--- config.mk ---
export PLATFORM = ihp-sg13g2
export DESIGN_NAME = demux_tdm
export DESIGN_NICKNAME = d
export VERILOG_FILES = /design/src/rtl/demux_pkg.sv /design/src/rtl/demux_tdm_shreg.sv /design/src/rtl/demux_tdm.sv
export SDC_FILE = /design/constraint.sdc
export NUM_CORES = 1
export LEC_CHECK = 0
export BUFFER_PORTS_ARGS = -buffer_cell sg13g2_buf_4
export CORE_UTILIZATION = 24
export DETAILED_ROUTE_END_ITERATION = 8
export PLACE_DENSITY = 0.48
export SYNTH_ARGS = -nofsm -noshare
export SYNTH_HDL_FRONTEND = slang
export SYNTH_HIERARCHICAL = 1
export SYNTH_SLANG_ARGS = --single-unit
--- constraint.sdc ---
create_clock -name clk -period 1.3 [get_ports clk]
set_input_delay 0.065 -clock clk [delete_from_list [all_inputs] [get_ports clk]]
set_output_delay 0.065 -clock clk [all_outputs]
set_load 0.005 [all_outputs]
--- src/rtl/demux_pkg.sv ---
// demux_pkg
// Shared definitions for the TDM demultiplexer: FSM state encoding,
// number of TDM channels per frame and the default sample width.
// No ports (package only).

package demux_pkg;

  // Number of channels carried in one TDM frame
  localparam int N_CH = 4;

  // Default bits per channel sample
  localparam int W_DEFAULT = 8;

  // IDLE hunts for the frame-start marker, RECV collects frame bits
  typedef enum logic {
    IDLE = 1'b0,
    RECV = 1'b1
  } state_e;

endpackage

--- src/rtl/demux_tdm_shreg.sv ---
// shreg
// W-bit serial-in / parallel-out shift register with a shift enable.
// New bits enter at the LSB, so after W enabled cycles the first bit
// shifted in sits at the MSB (MSB-first serial order).
// Ports:
//   clk    - clock, rising edge
//   rst    - asynchronous active-high reset, clears the register
//   en_i   - shift enable
//   din_i  - serial data bit
//   q_o    - parallel register contents (W bits)

module shreg #(
  parameter int W = 8
) (
  input  logic         clk,
  input  logic         rst,
  input  logic         en_i,
  input  logic         din_i,
  output logic [W-1:0] q_o
);

  logic [W-1:0] q_q;

  // Shift left one position per enabled cycle, oldest bit drifts to MSB
  always_ff @(posedge clk or posedge rst) begin
    if (rst) begin
      q_q <= '0;
    end else if (en_i) begin
      q_q <= {q_q[W-2:0], din_i};
    end
  end

  assign q_o = q_q;

endmodule

--- src/rtl/demux_tdm.sv ---
// demux_tdm
// Serial TDM demultiplexer. A frame is N_CH*W bits, channel 0 first and
// MSB first within each channel, with sync high on bit 0 only. Each
// channel is collected in its own staging shift register; when the last
// bit arrives all four outputs are loaded together and valid pulses for
// one cycle. A sync seen mid-frame pulses err, drops the partial frame
// and restarts collection with that bit as the new bit 0.
// Ports:
//   clk         - clock, rising edge
//   rst         - asynchronous active-high reset
//   din         - serial TDM data bit
//   sync        - frame-start marker, high during bit 0 of a frame
//   ch0..ch3    - last complete frame's channel samples (W bits each)
//   valid       - one-cycle pulse, ch0..ch3 were just updated
//   err         - one-cycle pulse, framing error (sync mid-frame)

module demux_tdm
  import demux_pkg::*;
#(
  parameter int W = W_DEFAULT
) (
  input  logic         clk,
  input  logic         rst,
  input  logic         din,
  input  logic         sync,
  output logic [W-1:0] ch0,
  output logic [W-1:0] ch1,
  output logic [W-1:0] ch2,
  output logic [W-1:0] ch3,
  output logic         valid,
  output logic         err
);

  localparam int BW = (W > 1) ? $clog2(W) : 1;
  localparam logic [BW-1:0] BIT_LAST = BW'(W - 1);
  localparam logic [1:0]    CH_LAST  = 2'(N_CH - 1);

  state_e          state_q;
  logic [BW-1:0]   bitCnt_q;
  logic [1:0]      chCnt_q;
  logic [W-1:0]    ch_q [N_CH];
  logic            valid_q;
  logic            err_q;

  logic [W-1:0]    stage [N_CH];
  logic [N_CH-1:0] shiftEn_d;
  logic [1:0]      shiftCh;
  logic            lastBit;
  logic [W-1:0]    lastChNext;

  // A sync always restarts at channel 0, whether hunting or mid-frame.
  // Otherwise only the channel currently being collected shifts.
  always_comb begin
    shiftEn_d = '0;
    shiftCh   = sync ? 2'd0 : chCnt_q;
    if (sync || (state_q == RECV)) begin
      shiftEn_d[shiftCh] = 1'b1;
    end
  end

  genvar c;
  generate
    for (c = 0; c < N_CH; c++) begin : gStage
      shreg #(.W(W)) uStage (
        .clk   (clk),
        .rst   (rst),
        .en_i  (shiftEn_d[c]),
        .din_i (din),
        .q_o   (stage[c])
      );
    end
  endgenerate

  assign lastBit = (chCnt_q == CH_LAST) && (bitCnt_q == BIT_LAST);

  // The final bit is still on din at the loading edge, so the last
  // channel is taken as its staging value shifted once more with din.
  assign lastChNext = (stage[N_CH-1] << 1) | W'(din);

  // Frame FSM with counters and registered outputs. valid and err are
  // cleared every cycle and only ever set on mutually exclusive paths.
  always_ff @(posedge clk or posedge rst) begin
    if (rst) begin
      state_q  <= IDLE;
      bitCnt_q <= '0;
      chCnt_q  <= '0;
      valid_q  <= 1'b0;
      err_q    <= 1'b0;
      for (int i = 0; i < N_CH; i++) begin
        ch_q[i] <= '0;
      end
    end else begin
      valid_q <= 1'b0;
      err_q   <= 1'b0;
      case (state_q)
        IDLE: begin
          if (sync) begin
            state_q  <= RECV;
            bitCnt_q <= BW'(1);
            chCnt_q  <= '0;
          end
        end
        RECV: begin
          if (sync) begin
            // Bit 0 of a new frame arrived early: flag and resynchronise
            err_q    <= 1'b1;
            bitCnt_q <= BW'(1);
            chCnt_q  <= '0;
          end else if (lastBit) begin
            for (int i = 0; i < N_CH - 1; i++) begin
              ch_q[i] <= stage[i];
            end
            ch_q[N_CH-1] <= lastChNext;
            valid_q      <= 1'b1;
            state_q      <= IDLE;
            bitCnt_q     <= '0;
            chCnt_q      <= '0;
          end else if (bitCnt_q == BIT_LAST) begin
            bitCnt_q <= '0;
            chCnt_q  <= chCnt_q + 2'd1;
          end else begin
            bitCnt_q <= bitCnt_q + BW'(1);
          end
        end
        default: begin
          state_q <= IDLE;
        end
      endcase
    end
  end

  assign ch0   = ch_q[0];
  assign ch1   = ch_q[1];
  assign ch2   = ch_q[2];
  assign ch3   = ch_q[3];
  assign valid = valid_q;
  assign err   = err_q;

endmodule

* After elaboration in Yosys (flattened, before gate mapping)
Cells that the tools add are included.
Word-level totals: bits in registers 71, bits of input ports 4, output and inout bits 34, logic and storage cells 49
Cells by class: add/sub/neg operators 2, $lt $le $gt $ge 2, equal/unequal tests 4, mux-type cells 21, bitwise logic cells 3, reduce and logical (&&, ||, !) cells 4
Operators with widths (number):
- $mux W3 | 4
- $mux W1 | 8
- $mux W2 | 4
- $or A8 B1 Y8 | 1
- $pmux W3 S2 | 1
- $mux W4 | 1
- $ne A4 B2 Y1 const B | 1
- $pmux W2 S2 | 1
- $add A3 B1 Y3 const B | 1
- $eq A3 B3 Y1 const B | 1
- $lt A2 B3 Y1 const B | 1
- $reduce_and A3 Y1 | 1
- $add A2 B1 Y2 const B | 1
- $demux W1 S2 | 1
- $eq A2 B2 Y1 const B | 1
- $ge A2 B1 Y1 const B | 1
- $logic_and A1 B1 Y1 | 2
- $ne A2 B2 Y1 const B | 1
- $not A1 Y1 | 2
- $pmux W1 S2 | 1
- $logic_or A1 B1 Y1 | 1

* Longest topological paths before layout
Gate-level depths: netlist of the first run.
depth in word-level cells 6, mapped depth 5, depth with buffers taken out 4

* Cells and area by module
The synthesis of the first run kept the hierarchy.
By module, submodules not included:
- demux_tdm | times used 1, cells an instance 106, area each 2903.0 µm², sequential area each 1959.6 µm²
- shreg | times used 4, cells an instance 18, area each 587.9 µm², sequential area each 391.9 µm²

* Worst setup path before layout of the first run
Ideal clock, no wire load.
path type register to register, start point reg bitCnt_q[1], end point reg ch_q (netlist bit ch0[0]), setup time 122 ps, arrival time 955 ps, data required time 1178 ps, path slack 223 ps, cell stages (with the launch flop) 5, path buffers 1, clock period less this slack 1077 ps, path through dfrbpq_1 -> nand4_1 -> nor3_2 -> buf_8 -> mux2_1
Between the ends: word-level cells in the longest chain between the ends 3
RTL lines:
- start: declaration | line demux_tdm.sv:39 | logic [BW-1:0] bitCnt_q;
- start signal: assignment | line demux_tdm.sv:122 | bitCnt_q <= bitCnt_q + BW'(1);
- $eq A3 B3 Y1 | line demux_tdm.sv:74 | assign lastBit = (chCnt_q == CH_LAST) && (bitCnt_q == BIT_LAST);
- $logic_and A1 B1 Y1 | line demux_tdm.sv:74
- $reduce_and A3 Y1 (no line)
- end signal: indexed assignment | line demux_tdm.sv:111 | ch_q[i] <= stage[i];
- end signal: indexed assignment | line demux_tdm.sv:113 | ch_q[N_CH-1] <= lastChNext;
- end: declaration | line demux_tdm.sv:41 | logic [W-1:0] ch_q [N_CH];
Every way passes these cells. A chain may end at the register's enable or synchronous reset.

* Final worst setup path of the first run
start point reg state_q, end point reg ch_q (netlist bit ch2[0])
Between the ends: word-level cells in the longest chain between the ends 1
RTL lines:
- start: declaration | line demux_tdm.sv:38 | state_e state_q;
- start signal: assignment | line demux_tdm.sv:84 | state_q <= IDLE;
- start signal: assignment | line demux_tdm.sv:98 | state_q <= RECV;
- start signal: assignment | line demux_tdm.sv:115 | state_q <= IDLE;
- $reduce_and A3 Y1 (no line)
Every way passes these cells.

==> metrics.csv, run 1 <==
metric,value,unit
fin area,0.00645,sq mm
TAP cells,0,
fin crit share,0.908,
Peak Freq,0.847,GHz
Logic pwr share,0.021,
share of power burned in registers,0.531,
Int Pwr,4.99,mW
Final Hold Slack,162,ps
Critical Path Sink Type,register,
DRC,0,
setup TNS,0,ps
Critical Path AT,1350,ps
Hold Crit Class,in2async,
syn_area_per_cell,29.5,sq um
Layout Skew,6.81,ps
ratio of cells with drive above 1 in the final layout,0.259,
Peak VDD IR,10.4,mV
Ys Warns,7,
Post-Synthesis Cells,176,
Top Ports,38,
first-pass GRT wire length,11.9,mm
vias in the first global route,1696,
Die Y,182,um
relative slew slack,0.904,
failing checks,fanout limit,
Final Hold Viols,0,
antenna diode count,0,
Starting DRT DRC Count,43,
Layout Cells excl Fill,251,
Max Root-Sink Buffers,2,
area grow syn2layout,24.4,%
Sw Share,0.148,
via count,1461,
Clk network pwr share,0.448,
Critical Path Start Type,register,
Final setup viols,0,
CTS tree,done,
post-route core utilization,0.307,
Via density,5.82,
Post-Syn Nets,180,
max-fanout violation count,1,
RSZ-0062 raised after global routing,no,
Root Buffer,buf_8,
Worst R2R Path Depth,5,
Die Wd,182,um
Static Leakage,962,nW
CTS Buf Count,17,
dpl hpwl,5.42,mm
largest net degree at the start of global routing,17,
GR Overflow Total,0,
worst slew pin tran,240,ps
Post-Syn Area,0.00519,sq mm
first-pass iteration count of the detailed router,2,
Period minus WS final,1180,ps
status,"finished, violations left",
drt wl/cell,30.1,um
GP Congestion,0.459,
Post-Place Cells,223,
"Reg clk slew, reported paths",30,ps
core area,0.0210,sq mm
WS Path Type,reg2reg,
port bufs,37,
H-tree Lvls,4,
GRT Total Usage,0.0337,
worst-path maximum fanout,8,
"Cell Area, Placed",0.00562,sq mm
max-cap violations,0,
Initial Utilization,0.247,
Power Density,907,mW/mm^2
initial antenna violation count,0,
CTS Sinks,71,
required time of the critical path,1470,ps
FP Rows,38,
Post-Route WL,7.56,mm
Final Net Count,248,
Net Sw Power,0.867,mW
Max Transition Viols Final,0,
DIE AREA,0.0331,sq mm
Post-CTS Resized,0,
worst-skew pair later-pin latency,290,ps
Post-DRT Antenna Nets,0,
==> power groups by stage <==
stage	Sequential (mW)	Clock (mW)	Combinational (mW)
CTS	3.11	2.66	0.123
global placement	3.14	0	0.118
floorplan	3.12	0	0.0916
global route	3.12	2.75	0.135
finish	3.11	2.62	0.120
detailed placement	3.14	0	0.119
==> critical path, stage by stage, from the launching register on <==
cell	delay (ps)
dfrbpq_1	250
nand2_1	170
nor3_2	140
buf_2	160
buf_2	170
mux2_1	180
==> cells in the final DEF, fill, tap and decap left out, drive strengths merged <==
cell type    instances
nand3                2
nor3                 4
a21oi                1
o21ai                3
xor2                 2
xnor2                1
inv                 17
or2                  1
or3                  1
dlygate4sd3          2
and2                 1
dfrbpq              71
a21o                 1
mux2                63
buf                 72
nand2                4
nor2                 3
nand4                2
==> path summary, 6_finish.rpt <==
check                                   startpoint                      end  slack, ps
min reg2reg                gStage[2].uStage/q_o[7]                   ch2[7]        310
max reg2reg                                state_q                   ch2[0]        120
min in group clk                              sync               chCnt_q[1]        310
max in group asynchronous                      rst                      err        750
max                                        state_q                   ch2[0]        120
min                                            rst  gStage[3].uStage/q_o[6]        160
==> stage by stage <==
step / setup WS [ps] / power [mW]
floorplan: 223 / 3.21
global placement: 166 / 3.26
detailed placement: 106 / 3.26
CTS: 91.2 / 5.90
global route: 21.6 / 6.01
finish: 120 / 5.85
==> per-layer routing <==
metal | GRT usage | vias up | wire length (um)
Metal4 | 0 | 0 | 2
Metal2 | 0.0793 | 645 | 3960
Metal3 | 0.0576 | 2 | 3600
Metal5 | 0 | - | 0
Metal1 | - | 814 | -
==> state kept, by name, indices dropped and copies added, names as in the netlist <==
register / cells
bitCnt_q: 3
ch0: 8
ch1: 8
ch2: 8
ch3: 8
chCnt_q: 2
err: 1
gStage.uStage/q_o: 31
state_q: 1
valid: 1
==> layout make-up <==
class / instances / area, sq um
clock buffer: 17 / 749
clock inverter: 9 / 49.0
fill: 1340 / 14600
inverter: 8 / 43.5
multi-input combinational: 89 / 1410
sequential: 71 / 3480
timing repair buffer: 57 / 728
==> timing repair <==
action                                 in CTS  in global routing
hold buffers                                2                  0
setup buffers                               0                  0
endpoints found under the hold margin       5                  0
Note: power is estimated with default switching activity, not from simulation.
==> run 2, diff against run 1 <==
==> constraint.sdc (replaced) <==
create_clock -name clk -period 1.3 [get_ports clk]
set_input_delay 0.13 -clock clk [delete_from_list [all_inputs] [get_ports clk]]
set_output_delay 0.13 -clock clk [all_outputs]
set_load 0.005 [all_outputs]
==> metrics.csv, run 2 (synthesis gave the netlist of run 1 again) <==
metric,value,unit,change
TAP cells,0,,unchanged
Logic pwr share,0.020,,about the same
Final Net Count,248,,unchanged
Peak VDD IR,4.02,mV,-61%
Post-DRT Antenna Nets,0,,unchanged
drt wl/cell,30.0,um,-0.44%
Clk network pwr share,0.447,,about the same
CTS Buf Count,17,,unchanged
"most common cell after layout, fill and taps aside",dfrbpq_1,,
Post-CTS Resized,0,,unchanged
Critical Path AT,1370,ps,+20 ps
Layout Skew,7.20,ps,+0.393 ps
Int Pwr,4.98,mW,about the same
WS Path Type,reg2reg,,
FP Rows,38,,unchanged
failing checks,fanout limit,,
Period minus WS final,1210,ps,+25.9 ps
setup TNS,0,ps,unchanged
antenna diode count,0,,unchanged
Starting DRT DRC Count,55,,+28%
worst slew pin tran,240,ps,+0.332 ps
first-pass GRT wire length,11.8,mm,-0.73%
Critical Path Sink Type,register,,
share of power burned in registers,0.533,,+0.002
Sw Share,0.146,,-0.00244
GRT Total Usage,0.0330,,-0.000680
Die Y,182,um,unchanged
Metal3 wire len,3.64,mm,+1.1%
CP max stage delay,250,ps,about the same
Power Density,905,mW/mm^2,-0.26%
fin area,0.00645,sq mm,about the same
"Reg clk slew, reported paths",30,ps,about the same
first-pass iteration count of the detailed router,4,,+2
core area,0.0210,sq mm,unchanged
Net Sw Power,0.849,mW,-2.0%
"Cell Area, Placed",0.00563,sq mm,+0.19%
Final setup viols,0,,unchanged
Die Wd,182,um,unchanged
Max Root-Sink Buffers,2,,unchanged
crit-path cells,nand2_1 -> nor3_2 -> buf_4 -> buf_1 -> mux2_2,,
H-tree Lvls,4,,unchanged
max-cap violations,0,,unchanged
CTS Sinks,71,,unchanged
vias in the first global route,1690,,-0.35%
Worst Hold Launch,din,,
Layout Cells excl Fill,251,,unchanged
fin crit share,0.928,,+0.0199
Final Hold Viols,0,,unchanged
GP Congestion,0.461,,+0.41%
largest net degree at the start of global routing,17,,unchanged
CP startpoint,state_q,,
Peak Freq,0.829,GHz,-2.1%
relative slew slack,0.904,,about the same
port bufs,37,,unchanged
required time of the critical path,1470,ps,about the same
max reg flops,31,,unchanged
worst-skew pair later-pin latency,290,ps,about the same
worst r2r src,state_q,,
Post-Place Cells,224,,+0.45%
Top Ports,38,,unchanged
status,"finished, violations left",,
Root Buffer,buf_8,,
CTS tree,done,,
Post-Route WL,7.53,mm,-0.44%
ratio of cells with drive above 1 in the final layout,0.255,,-0.00398
Max Transition Viols Final,0,,unchanged
Via density,5.89,,+1.2%
GR Overflow Total,0,,unchanged
DR WL Metal4,20,um,+900%
initial antenna violation count,0,,unchanged
Metal2 wire length,3.87,mm,-2.3%
Initial Utilization,0.247,,unchanged
worst-path maximum fanout,8,,unchanged
via count,1479,,+1.2%
DIE AREA,0.0331,sq mm,unchanged
"Slowest-stage cell, CP",dfrbpq_1,,
Static Leakage,964,nW,+0.27%
RSZ-0062 raised after global routing,no,,
DRC,0,,unchanged
max-fanout violation count,1,,unchanged
Critical Path Start Type,register,,
most frequent cells in the layout,"dfrbpq_1, mux2_1, buf_4, inv_1, buf_16",,
Hold Crit Class,in2reg,,
dpl hpwl,5.47,mm,+0.93%
area grow syn2layout,24.3,%,about the same
==> run 2: per-stage QoR <==
step                      power (mW)  setup slack (ps)   util  hold slack, ps
after floorplan                 3.21               223      -             259
after global placement          3.25               148  0.268             292
after detailed placement        3.25               104  0.268             294
after CTS                       5.90              88.9  0.307            55.5
after global routing            6.00             0.840  0.307            61.6
final                           5.83              93.7  0.307            64.0
==> run 2: final cells by class <==
class                      count  area, sq um
clock buffer                  17          749
clock inverter                 9         49.0
fill                        1332        14600
inverter                       8         43.5
multi-input combinational     89         1410
sequential                    71         3480
timing repair buffer          57          722
==> run 2: final timing paths <==
path                                            to  slack (ps)  depth (start not counted)
max in group asynchronous                   ch1[7]         720                          4
min reg2reg                                 ch2[7]         310                          1
max                                         ch0[6]          90                          5
min in group asynchronous               chCnt_q[0]         220                          2
min                        gStage[3].uStage/q_o[0]          60                          2
max reg2reg                                 ch0[6]          90                          5
==> run 2: routing by layer <==
metal   track usage  vias up  part of all wire
Metal5            0        -                 0
Metal1            -      814                 -
Metal3       0.0565        2              0.48
Metal2       0.0777      663              0.51
Metal4            0        0            0.0027
==> run 2: critical path: cells and delay by family, from the launching register on <==
kind	cells	cell delay [ps]
buffers and inverters	2	310
DFF	1	250
muxes	1	210
and+or+nand+nor	2	320
==> run 2: power groups by stage <==
stage / registers, mW / clock network (mW) / logic [mW]
final: 3.11 / 2.61 / 0.118
after global routing: 3.12 / 2.75 / 0.134
after CTS: 3.11 / 2.66 / 0.121
after detailed placement: 3.13 / 0 / 0.119
after global placement: 3.14 / 0 / 0.118
after floorplan: 3.12 / 0 / 0.0916
==> run 2: what timing repair did <==
| action | 4_1_cts | 5_1_grt |
|---|---|---|
| setup endpoints to repair | 0 | 0 |
| setup buffers | 0 | 0 |
| hold buffers | 1 | 0 |
| hold endpoints to repair | 1 | 0 |
==> run 3, diff against run 2 <==
Settings changed: ABC_AREA from default to 1, CAP_MARGIN from default to 25.
==> metrics.csv, run 3 <==
metric,value,unit,change
status,"finished, violations left",,
failing checks,fanout limit,,
CTS Sinks,71,,unchanged
Power Density,822,mW/mm^2,-9.1%
"Cell Area, Placed",0.00638,sq mm,+13%
DIE AREA,0.0366,sq mm,+11%
"most common cell after layout, fill and taps aside",nand2_1,,
required time of the critical path,1480,ps,about the same
max-fanout violation count,1,,unchanged
initial antenna violation count,0,,unchanged
Ys Warns,7,,unchanged
TAP cells,0,,unchanged
DRC,0,,unchanged
Sw Share,0.154,,+0.00863
Layout Skew,4.99,ps,-2.22 ps
Final Total Pwr,5.92,mW,+1.4%
fin area,0.00719,sq mm,+12%
area grow syn2layout,22.6,%,
Hold Crit Class,in2reg,,
DR WL Metal4,16,um,-20%
post-route core utilization,0.305,,-0.00164
Int Pwr,5.00,mW,+0.40%
Die Wd,191,um,+5.1%
Final setup viols,0,,unchanged
Max Transition Viols Final,0,,unchanged
Worst R2R Path Depth,6,,+1
fin crit share,0.879,,-0.0485
GR Overflow Total,0,,unchanged
Post-Synthesis Cells,324,,+84%
Post-DRT Antenna Nets,0,,unchanged
GP Congestion,0.496,,+7.5%
Initial Utilization,0.249,,+0.00209
CTS Buf Count,17,,unchanged
Layout Cells excl Fill,403,,+61%
H-tree Lvls,4,,unchanged
largest net degree at the start of global routing,17,,unchanged
Peak VDD IR,15.8,mV,+290%
Post-Route WL,9.44,mm,+25%
first-pass GRT wire length,15.2,mm,+28%
RSZ-0062 raised after global routing,no,,
Static Leakage,1070,nW,+11%
Root Buffer,buf_8,,
Post-Syn Nets,328,,+82%
Via density,5.47,,-7.1%
worst-skew pair later-pin latency,290,ps,about the same
Starting DRT DRC Count,109,,+98%
core area,0.0236,sq mm,+12%
Post-Place Cells,376,,+68%
worst-path maximum fanout,8,,unchanged
Max Root-Sink Buffers,2,,unchanged
dpl hpwl,7.14,mm,+31%
max layer used,Metal4,,
share of power burned in registers,0.529,,-0.004
setup TNS,0,ps,unchanged
"Reg clk slew, reported paths",30,ps,about the same
relative slew slack,0.906,,+0.00158
max reg flops,31,,unchanged
WS Path Type,in2reg,,
Clk network pwr share,0.442,,-0.005
Period minus WS final,1140,ps,-63.0 ps
Final Net Count,400,,+61%
Critical Path Sink Type,register,,
Net Sw Power,0.913,mW,+7.4%
Top Ports,38,,unchanged
Metal3 wire len,4.64,mm,+28%
vias in the first global route,2431,,+44%
Die Y,191,um,+5.1%
Logic pwr share,0.028,,+0.008
CTS tree,done,,
Post-Syn Area,0.00587,sq mm,+13%
hold path depth,3,,+1
via count,2205,,+49%
max-cap violations,0,,unchanged
Metal2 wire length,4.79,mm,+24%
syn_area_per_cell,18.1,sq um,-39%
Critical Path Start Type,input pin,,
FP Rows,40,,+5.3%
Peak Freq,0.875,GHz,+5.5%
worst slew pin tran,236,ps,-3.97 ps
GRT Total Usage,0.0374,,+0.00436
first-pass iteration count of the detailed router,2,,-2
Critical Path AT,1320,ps,-50 ps
drt wl/cell,23.4,um,-22%
ratio of cells with drive above 1 in the final layout,0.318,,+0.0626
most frequent cells in the layout,"nand2_1, dfrbpq_1, nand2_2, buf_4, nand3_1",,
antenna diode count,0,,unchanged
port bufs,37,,unchanged
Final Hold Viols,0,,unchanged
## run 3: cell count changes in the layout (fill, tap and decap cells not counted), moves of 7 or more
cell	previous run	this run
nand2_2	0	63
mux2_1	60	0
buf_1	13	22
nand2_1	4	107
nand3_1	2	36
inv_1	17	24
## run 3: cell type report
cell class                      instances  area [sq um]
Sequential cell                        71          3480
Inverter                               19           220
Clock inverter                          9          49.0
Fill cell                            1567         16400
Clock buffer                           17           749
Timing Repair Buffer                   66           782
Multi-Input combinational cell        221          1920
## run 3: what timing repair did
item	in CTS	in global routing
hold buffers	1	0
resized for setup	0	0
hold endpoints to repair	2	0
setup buffers	0	0
setup endpoints to repair	0	1
## run 3: worst paths after layout
path                                    to  slack [ps]   startpoint
worst max-delay path                ch2[1]         160         sync
worst min-delay path                ch3[0]          40          din
worst max register to register      ch1[3]         180  bitCnt_q[1]
worst min register to register      ch3[7]         290       ch3[7]
max in group asynchronous           ch0[3]         800          rst
min in group asynchronous       chCnt_q[1]         220          rst
## run 3: through the flow
step	hold WS, ps	worst slack, ps
6_report	38.6	157
5_1_grt	28.9	4.01
4_1_cts	28.2	139
3_5_place_dp	282	198
3_3_place_gp	278	198
2_1_floorplan	189	266
## run 3: worst max-delay path, cell delays in order
cell and delay, ps:
dlygate4sd3_1 370, buf_4 90, inv_1 50, nand3_1 110, nor2_2 160, nand2_2 150
buf_1 160, nand2_1 60, nand2_1 50
## run 3: power by group through the flow
stage               clock network (mW)  logic (mW)  registers (mW)
floorplan                            0       0.131            3.14
global placement                     0       0.163            3.16
detailed placement                   0       0.166            3.16
CTS                               2.66       0.169            3.13
global route                      2.77       0.186            3.14
finish                            2.62       0.166            3.13
## run 3: per-layer routing
layer | GRT usage | up-vias
Metal5 | 0 | -
Metal4 | 0 | 0
Metal3 | 0.0671 | 8
Metal2 | 0.0837 | 974
Metal1 | - | 1223
